==> config.mk <==
export PLATFORM = ihp-sg13g2
export DESIGN_NAME = conv1_layer1_dense_ctrl
export DESIGN_NICKNAME = d
export VERILOG_FILES = /design/src/rtl/conv1_layer1_dense_ctrl_pkg.sv /design/src/rtl/conv1_layer1_dense_ctrl_fifo.sv /design/src/rtl/conv1_layer1_dense_ctrl.sv
export SDC_FILE = /design/constraint.sdc
export NUM_CORES = 1
export LEC_CHECK = 0
export ABC_AREA = 1
export BUFFER_PORTS_ARGS = -buffer_cell sg13g2_buf_4
export CORE_ASPECT_RATIO = 0.7
export CORE_UTILIZATION = 52
export CTS_BUF_LIST = sg13g2_buf_8
export DETAILED_ROUTE_END_ITERATION = 8
export PLACE_DENSITY = 0.82
export SLEW_MARGIN = 5
export SYNTH_ARGS = -nofsm -noshare
export SYNTH_HDL_FRONTEND = slang
export SYNTH_SLANG_ARGS = --single-unit
==> constraint.sdc <==
create_clock -name clk -period 2.4 [get_ports clk]
set_clock_uncertainty 0.1 [all_clocks]
set_input_delay 0.72 -clock clk [delete_from_list [all_inputs] [get_ports clk]]
set_output_delay 0.72 -clock clk [all_outputs]
set_load 0.02 [all_outputs]
==> src/rtl/conv1_layer1_dense_ctrl_pkg.sv <==
// Types and constants shared by the conv1 layer1 dense datapath blocks.
package conv1_layer1_dense_ctrl_pkg;

  localparam int RES_W = 16;

  typedef enum logic [1:0] {
    ST_IDLE,
    ST_ISSUE,
    ST_DRAIN,
    ST_DONE
  } state_e;

endpackage

==> src/rtl/conv1_layer1_dense_ctrl_fifo.sv <==
// Show-ahead result FIFO for adder-tree outputs; push and pop may coincide even when full.
module dense_res_fifo
  import conv1_layer1_dense_ctrl_pkg::*;
#(
  parameter int DEPTH = 8,
  parameter int CNT_W = $clog2(DEPTH + 1)
) (
  input  logic             clk,
  input  logic             rst,
  input  logic             push_i,
  input  logic [RES_W-1:0] wdata_i,
  input  logic             pop_i,
  output logic [RES_W-1:0] rdata_o,
  output logic [CNT_W-1:0] count_o,
  output logic             full_o,
  output logic             empty_o
);

  localparam int PTR_W = $clog2(DEPTH);
  localparam logic [CNT_W-1:0] DEPTH_C = CNT_W'(DEPTH);

  logic [RES_W-1:0] mem_q [DEPTH];
  logic [PTR_W-1:0] wr_ptr_q, rd_ptr_q;
  logic [CNT_W-1:0] count_q, count_d;
  logic             do_push, do_pop;

  assign full_o  = (count_q == DEPTH_C);
  assign empty_o = (count_q == '0);
  assign do_pop  = pop_i && !empty_o;
  assign do_push = push_i && (!full_o || do_pop);
  assign rdata_o = mem_q[rd_ptr_q];
  assign count_o = count_q;

  always_comb begin
    count_d = count_q;
    if (do_push && !do_pop) begin
      count_d = count_q + CNT_W'(1);
    end else if (!do_push && do_pop) begin
      count_d = count_q - CNT_W'(1);
    end
  end

  // Storage is cleared on reset so the head reads zero while empty after reset.
  always_ff @(posedge clk or negedge rst) begin
    if (!rst) begin
      for (int i = 0; i < DEPTH; i++) begin
        mem_q[i] <= '0;
      end
      wr_ptr_q <= '0;
      rd_ptr_q <= '0;
      count_q  <= '0;
    end else begin
      if (do_push) begin
        mem_q[wr_ptr_q] <= wdata_i;
        wr_ptr_q        <= wr_ptr_q + PTR_W'(1);
      end
      if (do_pop) begin
        rd_ptr_q <= rd_ptr_q + PTR_W'(1);
      end
      count_q <= count_d;
    end
  end

endmodule

==> src/rtl/conv1_layer1_dense_ctrl.sv <==
// Dense-layer issue sequencer: credit-throttled dot-product issue feeding a result FIFO.
// state    | meaning
// ST_IDLE  | waiting for cmd_start
// ST_ISSUE | issuing one dot product per cycle while credits remain
// ST_DRAIN | all issued; waiting for results to return and the FIFO to empty
// ST_DONE  | one-cycle done pulse
module conv1_layer1_dense_ctrl
  import conv1_layer1_dense_ctrl_pkg::*;
#(
  parameter int N_OUT      = 64,
  parameter int ADDR_W     = 7,
  parameter int FIFO_DEPTH = 8
) (
  input  logic              clk,
  input  logic              rst,
  input  logic              cmd_start,
  output logic              dp_start,
  output logic              dp_halt,
  output logic [ADDR_W-1:0] rd_addr,
  input  logic [RES_W-1:0]  res_in,
  input  logic              res_in_v,
  output logic [RES_W-1:0]  out_data,
  output logic [ADDR_W-1:0] out_idx,
  output logic              out_v,
  input  logic              out_ready,
  output logic              busy,
  output logic              done,
  output logic              err
);

  localparam int CNT_W = $clog2(N_OUT + 1);
  localparam int FC_W  = $clog2(FIFO_DEPTH + 1);
  localparam int SUM_W = FC_W + 1;
  localparam logic [CNT_W-1:0] N_OUT_C = CNT_W'(N_OUT);
  localparam logic [SUM_W-1:0] DEPTH_C = SUM_W'(FIFO_DEPTH);

  state_e            state_q, state_d;
  logic [CNT_W-1:0]  issued_q, issued_d, issued_base;
  logic [CNT_W-1:0]  received_q, received_d;
  logic [CNT_W-1:0]  popped_q, popped_d;
  logic [FC_W-1:0]   inflight_q, inflight_d;
  logic              err_q, err_d;
  logic              dp_start_q, dp_start_d;
  logic              dp_halt_q, dp_halt_d;
  logic [ADDR_W-1:0] rd_addr_q, rd_addr_d;
  logic              busy_q, busy_d;
  logic              done_q, done_d;

  logic [FC_W-1:0]   fifo_count;
  logic              fifo_full, fifo_empty;
  logic              push, pop, start_acc, issue;
  logic [SUM_W-1:0]  sum_next;

  always_comb begin
    pop       = !fifo_empty && out_ready;
    start_acc = (state_q == ST_IDLE) && cmd_start;
    push      = res_in_v && (inflight_q != '0) && (!fifo_full || pop);
    // A push only moves a credit from inflight to the FIFO, so only a pop frees one.
    sum_next  = SUM_W'(inflight_q) + SUM_W'(fifo_count) - SUM_W'(pop);

    state_d = state_q;
    case (state_q)
      ST_IDLE:  if (cmd_start) state_d = ST_ISSUE;
      ST_ISSUE: if (issued_q == N_OUT_C) state_d = ST_DRAIN;
      ST_DRAIN: if ((received_q == N_OUT_C) && fifo_empty) state_d = ST_DONE;
      ST_DONE:  state_d = ST_IDLE;
      default:  state_d = ST_IDLE;
    endcase

    // Outputs are registered, so the issue decision is made for the next cycle.
    issued_base = start_acc ? '0 : issued_q;
    issue       = (state_d == ST_ISSUE) && (issued_base < N_OUT_C) && (sum_next < DEPTH_C);

    issued_d   = issued_base + CNT_W'(issue);
    received_d = (start_acc ? '0 : received_q) + CNT_W'(push);
    popped_d   = (start_acc ? '0 : popped_q) + CNT_W'(pop);
    inflight_d = inflight_q + FC_W'(issue) - FC_W'(push);
    err_d      = (err_q && !start_acc) || (res_in_v && !push);

    dp_start_d = issue && (issued_base == '0);
    dp_halt_d  = !issue;
    rd_addr_d  = issue ? ADDR_W'(issued_base) : rd_addr_q;
    busy_d     = (state_d != ST_IDLE);
    done_d     = (state_d == ST_DONE);
  end

  always_ff @(posedge clk or negedge rst) begin
    if (!rst) begin
      state_q    <= ST_IDLE;
      issued_q   <= '0;
      received_q <= '0;
      popped_q   <= '0;
      inflight_q <= '0;
      err_q      <= 1'b0;
      dp_start_q <= 1'b0;
      dp_halt_q  <= 1'b1;
      rd_addr_q  <= '0;
      busy_q     <= 1'b0;
      done_q     <= 1'b0;
    end else begin
      state_q    <= state_d;
      issued_q   <= issued_d;
      received_q <= received_d;
      popped_q   <= popped_d;
      inflight_q <= inflight_d;
      err_q      <= err_d;
      dp_start_q <= dp_start_d;
      dp_halt_q  <= dp_halt_d;
      rd_addr_q  <= rd_addr_d;
      busy_q     <= busy_d;
      done_q     <= done_d;
    end
  end

  dense_res_fifo #(
    .DEPTH (FIFO_DEPTH),
    .CNT_W (FC_W)
  ) u_fifo (
    .clk     (clk),
    .rst     (rst),
    .push_i  (push),
    .wdata_i (res_in),
    .pop_i   (pop),
    .rdata_o (out_data),
    .count_o (fifo_count),
    .full_o  (fifo_full),
    .empty_o (fifo_empty)
  );

  assign out_v    = !fifo_empty;
  assign out_idx  = ADDR_W'(popped_q);
  assign dp_start = dp_start_q;
  assign dp_halt  = dp_halt_q;
  assign rd_addr  = rd_addr_q;
  assign busy     = busy_q;
  assign done     = done_q;
  assign err      = err_q;

endmodule

[Yosys cells after proc, flatten, opt, wreduce, memory -nomap -nowiden]
Cells that the tools add are included.
W data, S select, Z words.
Storage, ports and cells
  logic and storage cells: 94
  memories: 0
  latch bits: 0
  bits in writable memories: 0
  register bits after elaboration: 177
  bits of input ports: 21
  bits in read-only memories: 0
  output and inout port bits: 36
Operators by class
  bitwise gates (word level): 2
  $add $sub $neg: 11
  div/mod/pow operators: 0
  shifts and indexed selects: 0
  magnitude comparators: 5
  muxes and demuxes: 15
  equal/unequal tests: 8
  reductions and logical operators: 31
  $mul: 0
Operators with widths (number)
  $bwmux W128: 1
  $bmux W16 S3: 1
  $demux W16 S3: 1
  $mux W16: 3
  $add A7 B1 Y7: 3
  $mux W7: 3
  $logic_and A1 B1 Y1: 15
  $eq A7 B7 Y1 const B: 2
  $ge A4 B4 Y1 const B: 2
  $mux W4: 2
  $not A3 Y4: 2
  $pmux W2 S4: 1
  $logic_not A1 Y1: 7
  $logic_not A7 Y1: 1
  $lt A7 B7 Y1 const B: 1
  $add A3 B1 Y3 const B: 2
  $eq A2 B2 Y1 const B: 3
  $mux W2: 3
  $add A4 B4 Y5: 1
  $lt A5 B4 Y1 const B: 1
  $sub A5 B1 Y5: 1
  $add A4 B1 Y4: 1
  $add A4 B1 Y4 const B: 1
  $eq A2 B1 Y1 const B: 2
  9 further kinds: 12

[Longest topological paths before layout]
Gate-level depths: netlist (run 1).
  word-level depth: 10
  gate-level depth with buffers: 18
  gate-level depth less buffers: 17

[Hierarchy]
From an unflattened synthesis (run 1), not the netlist that was laid out.
Unflattened totals
  cell total of the unflattened synthesis: 911
  area, all modules: 15331.2 µm²
By module, submodules not included
  dense_res_fifo: cells each 694, times used 1, seq. area each 6760.5 µm², area an instance 11878.3 µm²
  conv1_layer1_dense_ctrl: cells each 217, times used 1, seq. area each 1910.6 µm², area an instance 3452.8 µm²

[Least setup slack after synthesis (run 1)]
No wires, ideal clock.
  path kind: input to register
  start point: input cmd_start
  end point: register issued_q[5]
  arrival: 1781 ps
  path buffers: 1
  library setup time: 117 ps
  data required time: 2183 ps
  setup slack: 402 ps
  stages: 14
  cell sequence: nand3_1 > buf_1 > inv_2 > nor2_1 > inv_1 > nand3_1 > nand2b_2 > nor2_2 > nand2_2 > nor2b_2 > nand3_1 > nor2_2 > nand2_1 > nand2_1
On the way
  cells in the longest elaborated chain, start to end: 6
  elaborated cells between the ends (all ways): 9
  those cells by class: 1 x add/sub; 1 x order compare; 1 x eq/ne; 3 x mux; 3 x reduce/logical
RTL lines
  start, declared: RTL line conv1_layer1_dense_ctrl.sv:16  | input logic cmd_start,
  $logic_and A1 B1 Y1 / $mux W2 (equally long branches): RTL line conv1_layer1_dense_ctrl.sv:56, conv1_layer1_dense_ctrl.sv:63
  $mux W7 / $pmux W2 S4 (equally long branches): RTL line conv1_layer1_dense_ctrl.sv:71, conv1_layer1_dense_ctrl.sv:62
  $lt A7 B7 Y1 / $eq A2 B1 Y1 (equally long branches): RTL line conv1_layer1_dense_ctrl.sv:72  | issue = (state_d == ST_ISSUE) && (issued_base < N_OUT_C) && (sum_next < DEPTH_C);
  $logic_and A1 B1 Y1 (*) (2 in a row): RTL line conv1_layer1_dense_ctrl.sv:72
  via issue: RTL line conv1_layer1_dense_ctrl.sv:51  | logic push, pop, start_acc, issue;
  $add A7 B1 Y7 (*): RTL line conv1_layer1_dense_ctrl.sv:74  | issued_d = issued_base + CNT_W'(issue);
  via issued_d[5]: RTL line conv1_layer1_dense_ctrl.sv:38  | logic [CNT_W-1:0] issued_q, issued_d, issued_base;
  end signal, assigned: RTL line conv1_layer1_dense_ctrl.sv:102  | issued_q <= issued_d;
  end, declared: RTL line conv1_layer1_dense_ctrl.sv:38
Mark *: on every way through the listed nets, which the timed path passes. The rest lies on a longest branch.
A chain may end at the register's enable or synchronous reset.

[Worst setup path after layout (run 1)]
  start point: register u_fifo.rd_ptr_q[1]
  end point: output out_data[11]
On the way
  cells in the longest elaborated chain, start to end: 4
RTL lines
  start, declared: RTL line conv1_layer1_dense_ctrl_fifo.sv:23  | logic [PTR_W-1:0] wr_ptr_q, rd_ptr_q;
  start signal, assigned: RTL line conv1_layer1_dense_ctrl_fifo.sv:58  | rd_ptr_q <= rd_ptr_q + PTR_W'(1);
  $not A3 Y4 (not written as such): RTL line conv1_layer1_dense_ctrl_fifo.sv:31  | assign rdata_o = mem_q[rd_ptr_q];
  $bmux W16 S3: RTL line conv1_layer1_dense_ctrl_fifo.sv:31
  $mux W16 (not written as such) (2 in a row): RTL line conv1_layer1_dense_ctrl_fifo.sv:31
  end, declared: RTL line conv1_layer1_dense_ctrl.sv:22  | output logic [RES_W-1:0] out_data,
Every way passes these cells. The select of a mux whose other input is x is not followed.

==> metrics, run 1 <==
Final Cycle Share 0.9415; Clock Latency Late Sink 0.30 ns; vias in the first global route 6763; CP Launch Type flip-flop; pins over their fanout limit 1; FF+latch count, synth 177; syn nets 899; die height 176.1 microns; first-pass GRT wire length 43730 microns; minimum clock period after layout around 2.3 ns; crit-path max FO 8; Final Util 0.6317; vias per cell 6.180; RSZ-0062 raised after global routing false; Setup Buffers After CTS 0; GP Congestion 0.4701; CTS Hold Bufs 0; Tap Count 0; peak supply drop between 15000 and 20000 uV; DR WL Metal3 around 13000 microns; cells after synthesis 878; Detailed Routing Iterations Pass 1 4; post-placement cell area 16030 sq um; CP endpoint kind primary output; initial antenna violation count 0; Area Overhead vs Synth 16.98%; Pwr Density around 670 nW/um^2; post-route cell area 17290 sq um; synth warn 1; Slew Limit Headroom 0.8709; Synth area leaders dfrbpq_1, o21ai_1, nand2_1; CTS sink count 177; largest family of logic cells by synthesized area compound AO/OA/AOI/OAI gates; number of buffers created by CTS 49; largest net degree at the start of global routing 17; FP Rows 36; Slew @ Worst Pin around 0.32 ns; Core ar. about 27000 sq um; clock-pin slew on the worst setup and hold paths 0.03 ns; Worst EP arrival roughly 1.4 ns; TritonCTS clock tree done; HP Class flip-flop to flip-flop; syn_area_per_cell between 15 and 20 sq um; dpl hpwl 20250 microns; Root Buffer buf_8; placed cells about 1000; setup_tns 0 ns; cell taking the most area after synthesis dfrbpq_1; WL Metal4 approximately 530 microns; synthesized area 14780 sq um; DR WL/cell 25.55 microns; simple-gate share of the synthesized area 0.1549; CTS H-tree depth 5; WHS 0.1890 ns; Compound-Gate Fraction of Synth Area 0.1608; ANT nets after route 0; Layout Cells excl Fill 1060; Leakage 750.6 nW; DR iter-0 viols 325; number of diodes 0; I/O pins 57; Synth cell types 29; Remaining DRCs 0; post-synth top area share 0.5867; Final Hold Fails 0; Initial Util 0.5400; status finished, violations left; Max-Cap Viols 0; total wire length between 20000 and 30000 microns; Die ar. 41640 sq um; Crit Path Class flip-flop to primary output; Die X 236.5 microns; failing checks fanout limit; Top FF cell, synth dfrbpq_1; mux cell area share after synthesis 0.01719; final slew viol count 0; post-synthesis xor/xnor area fraction 0.02455; ratio of cells with drive above 1 in the final layout 0.1377; Worst EP required ~1.6 ns; wire length on Metal2 13750 microns; Final nets 1068; FILL cells 1334; via count between 6000 and 7000; gr ovfl total 0; GRT Util Overall 0.08776; Final Setup Violations 0; clk buf depth 3; IO Port Bufs 56; Fmax achieved about 440 MHz; register area share after synthesis 0.5867
==> final timing paths <==
check                                                from                        endpoint  slack [ns]  cells after the start
max                        u_fifo.rd_ptr_q[1]$_DFFE_PN0P_                    out_data[11]        0.14                      8
min                         u_fifo.mem_q[119]$_DFFE_PN0P_   u_fifo.mem_q[119]$_DFFE_PN0P_        0.19                      2
max reg2reg                       inflight_q[1]$_DFF_PN0_    u_fifo.mem_q[74]$_DFFE_PN0P_        0.56                      9
min reg2reg                 u_fifo.mem_q[119]$_DFFE_PN0P_   u_fifo.mem_q[119]$_DFFE_PN0P_        0.19                      2
max in group asynchronous                             rst    u_fifo.mem_q[62]$_DFFE_PN0P_        1.08                      4
min in group asynchronous                             rst  u_fifo.wr_ptr_q[2]$_DFFE_PN0P_        0.71                      2
==> report_power, final <==
| part | internal, W | total, W | switching (W) |
|---|---|---|---|
| clock | 0.00151 | 0.00239 | 0.000873 |
| sequential | 0.00560 | 0.00606 | 0.000465 |
| combinational | 0.00133 | 0.00312 | 0.00180 |
| total | 0.00844 | 0.0116 | 0.00314 |
==> state kept, by name, summed over array words and instances, names as in the netlist, 2 cells and up <==
name and count:
u_fifo.mem_q 128, rd_addr 7, u_fifo.wr_ptr_q 3, out_idx 7
state_q 2, received_q 7, issued_q 7, inflight_q 4
u_fifo.rd_ptr_q 3, u_fifo.count_o 4
==> metrics by stage <==
stage	setup slack [ns]	total power [W]
detailed placement	0.1634	0.009171
global route	0.02412	0.01216
finish	0.1405	0.01157
global placement	0.2518	0.009063
floorplan	0.4025	0.008007
CTS	0.008396	0.01157
==> Yosys cell counts (17+ instances only) <==
master      n
o21ai_1   157
a21oi_1    43
a22oi_1    19
dfrbpq_1  177
a221oi_1   19
nor2_1     35
inv_1      76
nand2_1   192
nand3_1    17
xnor2_1    18
buf_1      45
==> routing by layer <==
layer,share of wire,global-route usage
Metal2,0.51,0.2024
Metal4,0.020,0
Metal5,0,0
Metal3,0.47,0.1529
==> critical path, stage by stage, from the launching register on <==
cell and delay [ns]:
dfrbpq_2 0.25, nand2_1 0.10, inv_2 0.09, buf_2 0.15
buf_2 0.14, a22oi_1 0.07, a21o_1 0.13, o21ai_1 0.06
buf_4 0.14
==> what timing repair did <==
item / CTS / global route
pin swaps: 0 / 1
endpoints found under the setup margin: 11 / 13
gates resized for setup: 5 / 8
endpoints found under the hold margin: 0 / 0
==> logic make-up after synthesis <==
kind of cell	after synthesis
buffers and inverters	125
AO/OA/AOI/OAI	244
flip-flops	177
XOR/XNOR	25
AND/OR/NAND/NOR	293
multiplexers	14
==> cells in the final DEF (no fill, tap or decap), drive strengths merged <==
cell / count
buf: 215
nand2: 198
dfrbpq: 177
o21ai: 157
inv: 92
a21oi: 45
nor2: 38
a221oi: 19
a22oi: 19
xnor2: 18
nand3: 17
nor2b: 16
mux2: 14
nand2b: 13
xor2: 7
nor4: 4
nor3: 4
a21o: 4
nand4: 2
or3: 1
==> layout make-up <==
| class | count | area, sq um | share of cell area |
|---|---|---|---|
| clock buffers | 49 | 1156 | 0.06685 |
| multi-input cells | 576 | 5287 | 0.3058 |
| repair buffers | 166 | 1666 | 0.09634 |
| flip-flops and latches | 177 | 8673 | 0.5016 |
| clock inverters | 15 | 81.65 | 0.004722 |
| inverters | 77 | 426.4 | 0.02466 |
Note: power is estimated with default switching activity, not from simulation.
==> run 2: changes to the inputs <==
- ABC_AREA: 1 -> 0
==> run 2 against run 1 <==
The run still ends with fanout limit unresolved. Clock power about the same. Synthesized area is 2.6% higher. Highest routed layer unchanged. Synthesized cell count down 32%. Sequential power up 8.9%. First-iteration DRC count fell by 33%. Cell count down 32%. Design area decreased by 1.6%.
==> metrics, run 2 <==
status finished, violations left; failing checks fanout limit; FF+latch count, synth 177 (unchanged); worst setup margin 0.1073 ns (-0.03322 ns); initial antenna violation count 0 (unchanged); ANT nets after route 0 (unchanged); Clock Power Share 0.185 (-0.021); Tap Count 0 (unchanged); number of diodes 0 (unchanged); dpl hpwl 17890 microns (-12%); CP Launch Type flip-flop; Core ar. 28460 sq um (+4.0%); syn nets 617 (-31%); Die X 239.1 microns (+1.1%); first-pass GRT wire length 39610 microns (-9.4%); Slowest-stage cell, CP dfrbpq_1; synth warn 1 (unchanged); IO Port Bufs 56 (unchanged); cell taking the most area after synthesis dfrbpq_1; peak supply drop 8626 uV (-49%); syn_area_per_cell 25.44 sq um (+51%); Root Buffer buf_8; clk buf depth 3 (unchanged); RSZ-0062 raised after global routing false; Top Family by Delay on Critical Path multiplexers; FP Rows 37 (+2.8%); I/O pins 57 (unchanged); Most Crowded Layer GR Metal2; Worst EP required 1.58 ns (about the same); die height 177.9 microns (+1.0%); Metal3 GRT Util 0.1341 (-0.01880); Metal2 Use GR 0.1926 (-0.009759); Top FF cell, synth dfrbpq_1; Worst Reg-to-Reg Cells 9 (unchanged); Final nets 731 (-32%); Worst EP arrival 1.47 ns (+0.03 ns); cells after synthesis 596 (-32%); worst path bufs/invs 2 (-2); Switch Pwr 0.003052 W (-2.7%); critical path cell sequence buf_2 -> mux4_1 -> mux2_1 -> buf_4; CTS Hold Bufs 0 (unchanged); HP Class flip-flop to flip-flop; Initial Util 0.5326 (-0.007470); total wire length 24980 microns (-7.8%); R2R Path End rd_addr[5]$_DFFE_PN0P_; Post-Place Setup Slack 0.2581 ns (+0.09470 ns); clock-pin slew on the worst setup and hold paths 0.03 ns (about the same); internal power 0.009840 W (+17%); critical path's largest stage delay 0.33 ns (+0.08 ns); GP Congestion 0.4843 (+3.0%); synthesized area 15160 sq um (+2.6%); Synth cell types 33 (+14%); CTS H-tree depth 5 (unchanged); FILL cells 1293 (-3.1%); vias in the first global route 5600 (-17%); crit-path max FO 8 (unchanged); Slew Limit Headroom 0.8810 (+0.01008); count leader, synth dfrbpq_1; Final Cycle Share 0.9553 (+0.01384); Post-CTS Resized 0 (-5); Synth area leaders dfrbpq_1, mux2_1, mux4_1; WHS 0.1838 ns (-0.005267 ns); leading cell type in the layout, fill and taps excluded dfrbpq_1; ratio of cells with drive above 1 in the final layout 0.1770 (+0.03930); Comb power frac 0.304 (+0.034); Setup crit end out_data[13]; Fmax achieved 436.2 MHz (-1.4%); GRT Util Overall 0.08010 (-0.007667); largest net degree at the start of global routing 17 (unchanged); post-synth top area share 0.5720 (-0.01470); via count 5010 (-24%); final slew viol count 0 (unchanged); Metal4 Resource Use GR 0.0006371 (+0.0006371); CP endpoint kind primary output; Critical Path Source u_fifo.rd_ptr_q[0]$_DFFE_PN0P_; register area share after synthesis 0.5720 (-0.01470); Clock Latency Late Sink 0.30 ns (about the same); gr ovfl total 0 (unchanged); Crit Path Class flip-flop to primary output; Remaining DRCs 0 (unchanged); Worst R2R Setup Slack 0.60 ns (+0.04 ns); Die ar. 42520 sq um (+2.1%); TritonCTS clock tree done; worst r2r src u_fifo.count_o[0]$_DFFE_PN0P_; Sw Share 0.2367 (-0.03436); Setup Buffers After CTS 0 (unchanged); hold_sp u_fifo.count_o[1]$_DFFE_PN0P_; Area Overhead vs Synth 12.26%; Max-Cap Viols 0 (unchanged); setup_tns 0 ns (unchanged); CTS sink count 177 (unchanged); Final Setup Violations 0 (unchanged); Slew @ Worst Pin 0.2983 ns (-0.02528 ns); most frequent cells in the layout dfrbpq_1, mux2_1, buf_4, buf_1, buf_8; max FFs per register 128 (unchanged); Pwr Density 757.6 nW/um^2 (+13%); DR iter-0 viols 218 (-33%); Synth top cells by count dfrbpq_1, mux2_1, mux4_1; Flop pwr share 0.512 (-0.012); Detailed Routing Iterations Pass 1 4 (unchanged); Crit. path cell count 4 (-4); Final Hold Fails 0 (unchanged); DR WL/cell 34.55 microns (+35%); pins over their fanout limit 1 (unchanged); Leakage 863.6 nW (+15%); Largest Register u_fifo.mem_q; number of buffers created by CTS 49 (unchanged); minimum clock period after layout 2.293 ns (+0.03322 ns); vias per cell 6.929 (+12%)
==> run 2: cell count changes in the layout (fill, tap and decap cells not counted), moves of 9 or more <==
cell	before	now
a21oi_1	43	5
a221oi_1	19	3
a22oi_1	19	1
and2_1	0	13
buf_1	89	55
inv_1	88	21
mux2_1	14	158
mux4_1	0	32
nand2_1	192	26
nor2_1	34	25
nor2b_1	14	5
o21ai_1	157	6
==> run 2: power by group through the flow <==
stage | sequential [W] | combinational (W) | clock [W]
floorplan | 0.00637 | 0.00308 | 0
global placement | 0.00655 | 0.00382 | 0
detailed placement | 0.00662 | 0.00393 | 0
CTS | 0.00660 | 0.00395 | 0.00239
global route | 0.00672 | 0.00420 | 0.00251
finish | 0.00660 | 0.00391 | 0.00238
==> run 2: layout make-up <==
| type | instances | area [sq um] | share of cell area |
|---|---|---|---|
| flip-flops and latches | 177 | 8671 | 0.5095 |
| clock buffers | 49 | 1156 | 0.06792 |
| multi-input cells | 351 | 5726 | 0.3365 |
| inverters | 6 | 32.66 | 0.001919 |
| repair buffers | 125 | 1350 | 0.07933 |
| clock inverters | 15 | 81.65 | 0.004798 |
==> run 2: worst min path at each step <==
stage / end / slack [ns] / cells after the start
2_1_floorplan: issued_q[6]$_DFF_PN0_ / 0.17 / 2
3_3_place_gp: rd_addr[6]$_DFFE_PN0P_ / 0.17 / 1
3_5_place_dp: u_fifo.count_o[1]$_DFFE_PN0P_ / 0.18 / 1
4_1_cts: u_fifo.count_o[1]$_DFFE_PN0P_ / 0.19 / 1
5_1_grt: u_fifo.count_o[1]$_DFFE_PN0P_ / 0.20 / 1
6_report: u_fifo.count_o[1]$_DFFE_PN0P_ / 0.18 / 1
==> run 2: routing by layer <==
layer	up-vias	wire length, microns	share of wire
Metal1	2527	-	-
Metal2	2407	12960	0.52
Metal3	76	11670	0.47
Metal4	0	347	0.014
Metal5	-	0	0
==> run 2: worst register-to-register path: cells and delay by family (launching register included) <==
family / cells / stage delay [ns]
AOI/OAI and AO/OA: 2 / 0.30
buffers and inverters: 4 / 0.60
DFF: 1 / 0.22
muxes: 1 / 0.14
and+or+nand+nor: 2 / 0.33
==> run 2: metrics by stage <==
stage               std cells    util  instance area [sq um]  power, W
CTS                       723  0.5978                  17020   0.01294
floorplan                 596       -                  15160  0.009450
detailed placement        659  0.5544                  15780   0.01055
global placement          659  0.5544                  15780   0.01037
global route              723  0.5978                  17020   0.01343
finish                    723  0.5978                  17020   0.01289
==> run 2: kinds of logic after synthesis <==
logic type | Yosys count | synth area share
muxes | 190 | 0.2695
AOI/OAI and AO/OA | 19 | 0.01364
and+or+nand+nor | 113 | 0.06679
DFF | 177 | 0.5720
buffers and inverters | 68 | 0.05027
xor gates and xnor gates | 29 | 0.02777
==> run 3: changes to the inputs <==
- ABC_AREA: 0 -> 1
- PLACE_DENSITY: 0.82 -> 0.85
- clock period: 2.4 -> 1.87 ns (I/O delays scaled with it)
==> run 3 against run 2 <==
The flow finishes with violations (fanout limit, setup timing). Utilization is 6.1 points higher. Highest routed layer is now Metal5. Total power is 21% higher. Combinational power is 21% higher.
==> metrics, run 3 (synthesized netlist as in run 1, its figures left out) <==
status finished, violations left; failing checks fanout limit, setup timing; FP Rows 36 (-2.7%); ratio of cells with drive above 1 in the final layout 0.1782 (+0.001205); Core ar. 27370 sq um (-3.9%); RSZ-0062 raised after global routing true; Largest Register u_fifo.mem_q; vias per cell 6.375 (-8.0%); Fmax achieved between 500 and 600 MHz; CTS Hold Bufs 0 (unchanged); TritonCTS clock tree done; CP dominant cell by count buf_8; GP Congestion 0.4692 (-3.1%); critical path cell sequence buf_8 -> buf_16 -> o21ai_1 -> a21oi_1 -> a221oi_1 -> a21oi_2 -> buf_8; Worst Reg-to-Reg Cells 13 (+4); pins over their fanout limit 1 (unchanged); initial antenna violation count 0 (unchanged); Initial Util 0.5400 (+0.007470); die height 176.1 microns (-1.0%); CP endpoint kind primary output; Most Crowded Layer GR Metal2; minimum clock period after layout 1.942 ns; critical path's largest stage delay 0.23 ns (-0.10 ns); ANT nets after route 0 (unchanged); final slew viol count 0 (unchanged); max FFs per register 128 (unchanged); Die ar. 41640 sq um (-2.1%); Root Buffer buf_8; Detailed Routing Iterations Pass 1 5 (+1); placed cells 1021 (+55%); Final nets 1102 (+51%); Metal3 GRT Util 0.1572 (+0.02311); vias in the first global route 7075 (+26%); DR WL/cell 27.00 microns (-22%); Final Hold Fails 0 (unchanged); Remaining DRCs 0 (unchanged); CTS H-tree depth 5 (unchanged); Top Family by Delay on Critical Path compound AO/OA/AOI/OAI gates; Metal2 Use GR 0.2270 (+0.03438); Final Cycle Share 1.039; dpl hpwl 20820 microns (+16%); most frequent cells in the layout nand2_1, dfrbpq_1, o21ai_1, inv_1, buf_1; Area Overhead vs Synth 22.01%; Slowest-stage cell, CP dfrbpq_2; peak supply drop 18170 uV (+110%); worst setup margin -0.07215 ns (-0.1795 ns); Pwr Density 866.9 nW/um^2 (+14%); Crit Path Class flip-flop to primary output; Max-Cap Viols 0 (unchanged); via count 6974 (+39%); number of diodes 0 (unchanged); Final Util 0.6589 (+0.06107); DR iter-0 viols 451 (+110%); CTS sink count 177 (unchanged); gr ovfl total 0 (unchanged); clk buf depth 3 (unchanged); Slew @ Worst Pin 0.2593 ns (-0.03906 ns); Final Setup Violations 14 (+14); Post-Place Setup Slack -0.04451 ns (-0.3026 ns); HP Class flip-flop to flip-flop; first-pass GRT wire length 46720 microns (+18%); Metal4 Resource Use GR 0.0007272 (+0.00009012); Slew Limit Headroom 0.8966 (+0.01558); Crit. path cell count 7 (+3); worst hold stages 1 (unchanged); Die X 236.5 microns (-1.1%); IO Port Bufs 56 (unchanged); number of buffers created by CTS 49 (unchanged); total wire length 29540 microns (+18%); CP Launch Type flip-flop; Overall Power 0.01563 W (+21%); largest net degree at the start of global routing 17 (unchanged); Worst EP arrival 1.28 ns (-0.19 ns); Clock Latency Late Sink 0.30 ns (about the same); Layout Cells excl Fill 1094 (+51%); clock-pin slew on the worst setup and hold paths 0.03 ns (about the same); GRT Util Overall 0.09462 (+0.01452); Tap Count 0 (unchanged); post-placement cell area 16290 sq um (+3.2%); leading cell type in the layout, fill and taps excluded nand2_1; crit-path max FO 7 (-1); Leakage 732.0 nW (-15%); I/O pins 57 (unchanged); Worst EP required 1.21 ns (-0.37 ns); post-route cell area 18030 sq um (+6.0%); worst path bufs/invs 3 (+1)
## run 3: routing by layer
| metal | vias up | routed length [microns] |
|---|---|---|
| Metal4 | 2 | 1208 |
| Metal5 | - | 22 |
| Metal2 | 3249 | 15160 |
| Metal1 | 3493 | - |
| Metal3 | 230 | 13140 |
## run 3: what timing repair did
| item | 4_1_cts | 5_1_grt |
|---|---|---|
| gates resized for setup | 50 | 19 |
| pin swaps | 14 | 16 |
| setup buffers | 6 | 3 |
| setup endpoints to repair | 16 | 19 |
## run 3: path summary, 6_finish.rpt
kind                                                 from                           end  slack, ns
setup / recovery           u_fifo.rd_ptr_q[0]$_DFFE_PN0P_                   out_data[8]      -0.07
setup reg to reg            u_fifo.count_o[0]$_DFFE_PN0P_         issued_q[4]$_DFF_PN0_       0.17
hold / removal                     rd_addr[6]$_DFFE_PN0P_        rd_addr[6]$_DFFE_PN0P_       0.18
hold reg to reg                    rd_addr[6]$_DFFE_PN0P_        rd_addr[6]$_DFFE_PN0P_       0.18
max in group asynchronous                             rst  u_fifo.mem_q[46]$_DFFE_PN0P_       0.75
min in group asynchronous                             rst   u_fifo.mem_q[2]$_DFFE_PN0P_       0.55
## run 3: cell type report
type	count	area (sq um)
repair buffers	200	2348
multi-input cells	576	5336
clock buffers	49	1156
inverters	77	433.6
clock inverters	15	81.65
fillers	1235	9335
flip-flops and latches	177	8678
## run 3: per-stage QoR
step                TNS [ns]  hold WS [ns]
finish               -0.5462        0.1777
global route          -1.881        0.1878
CTS                  -0.4316        0.1793
detailed placement  -0.09445        0.1727
global placement           0        0.1708
floorplan                  0        0.1657
## run 3: report_power, final
part	total, W	internal [W]	switching [W]
Sequential	0.00780	0.00719	0.000607
Combinational	0.00475	0.00220	0.00255
Clock	0.00309	0.00194	0.00114
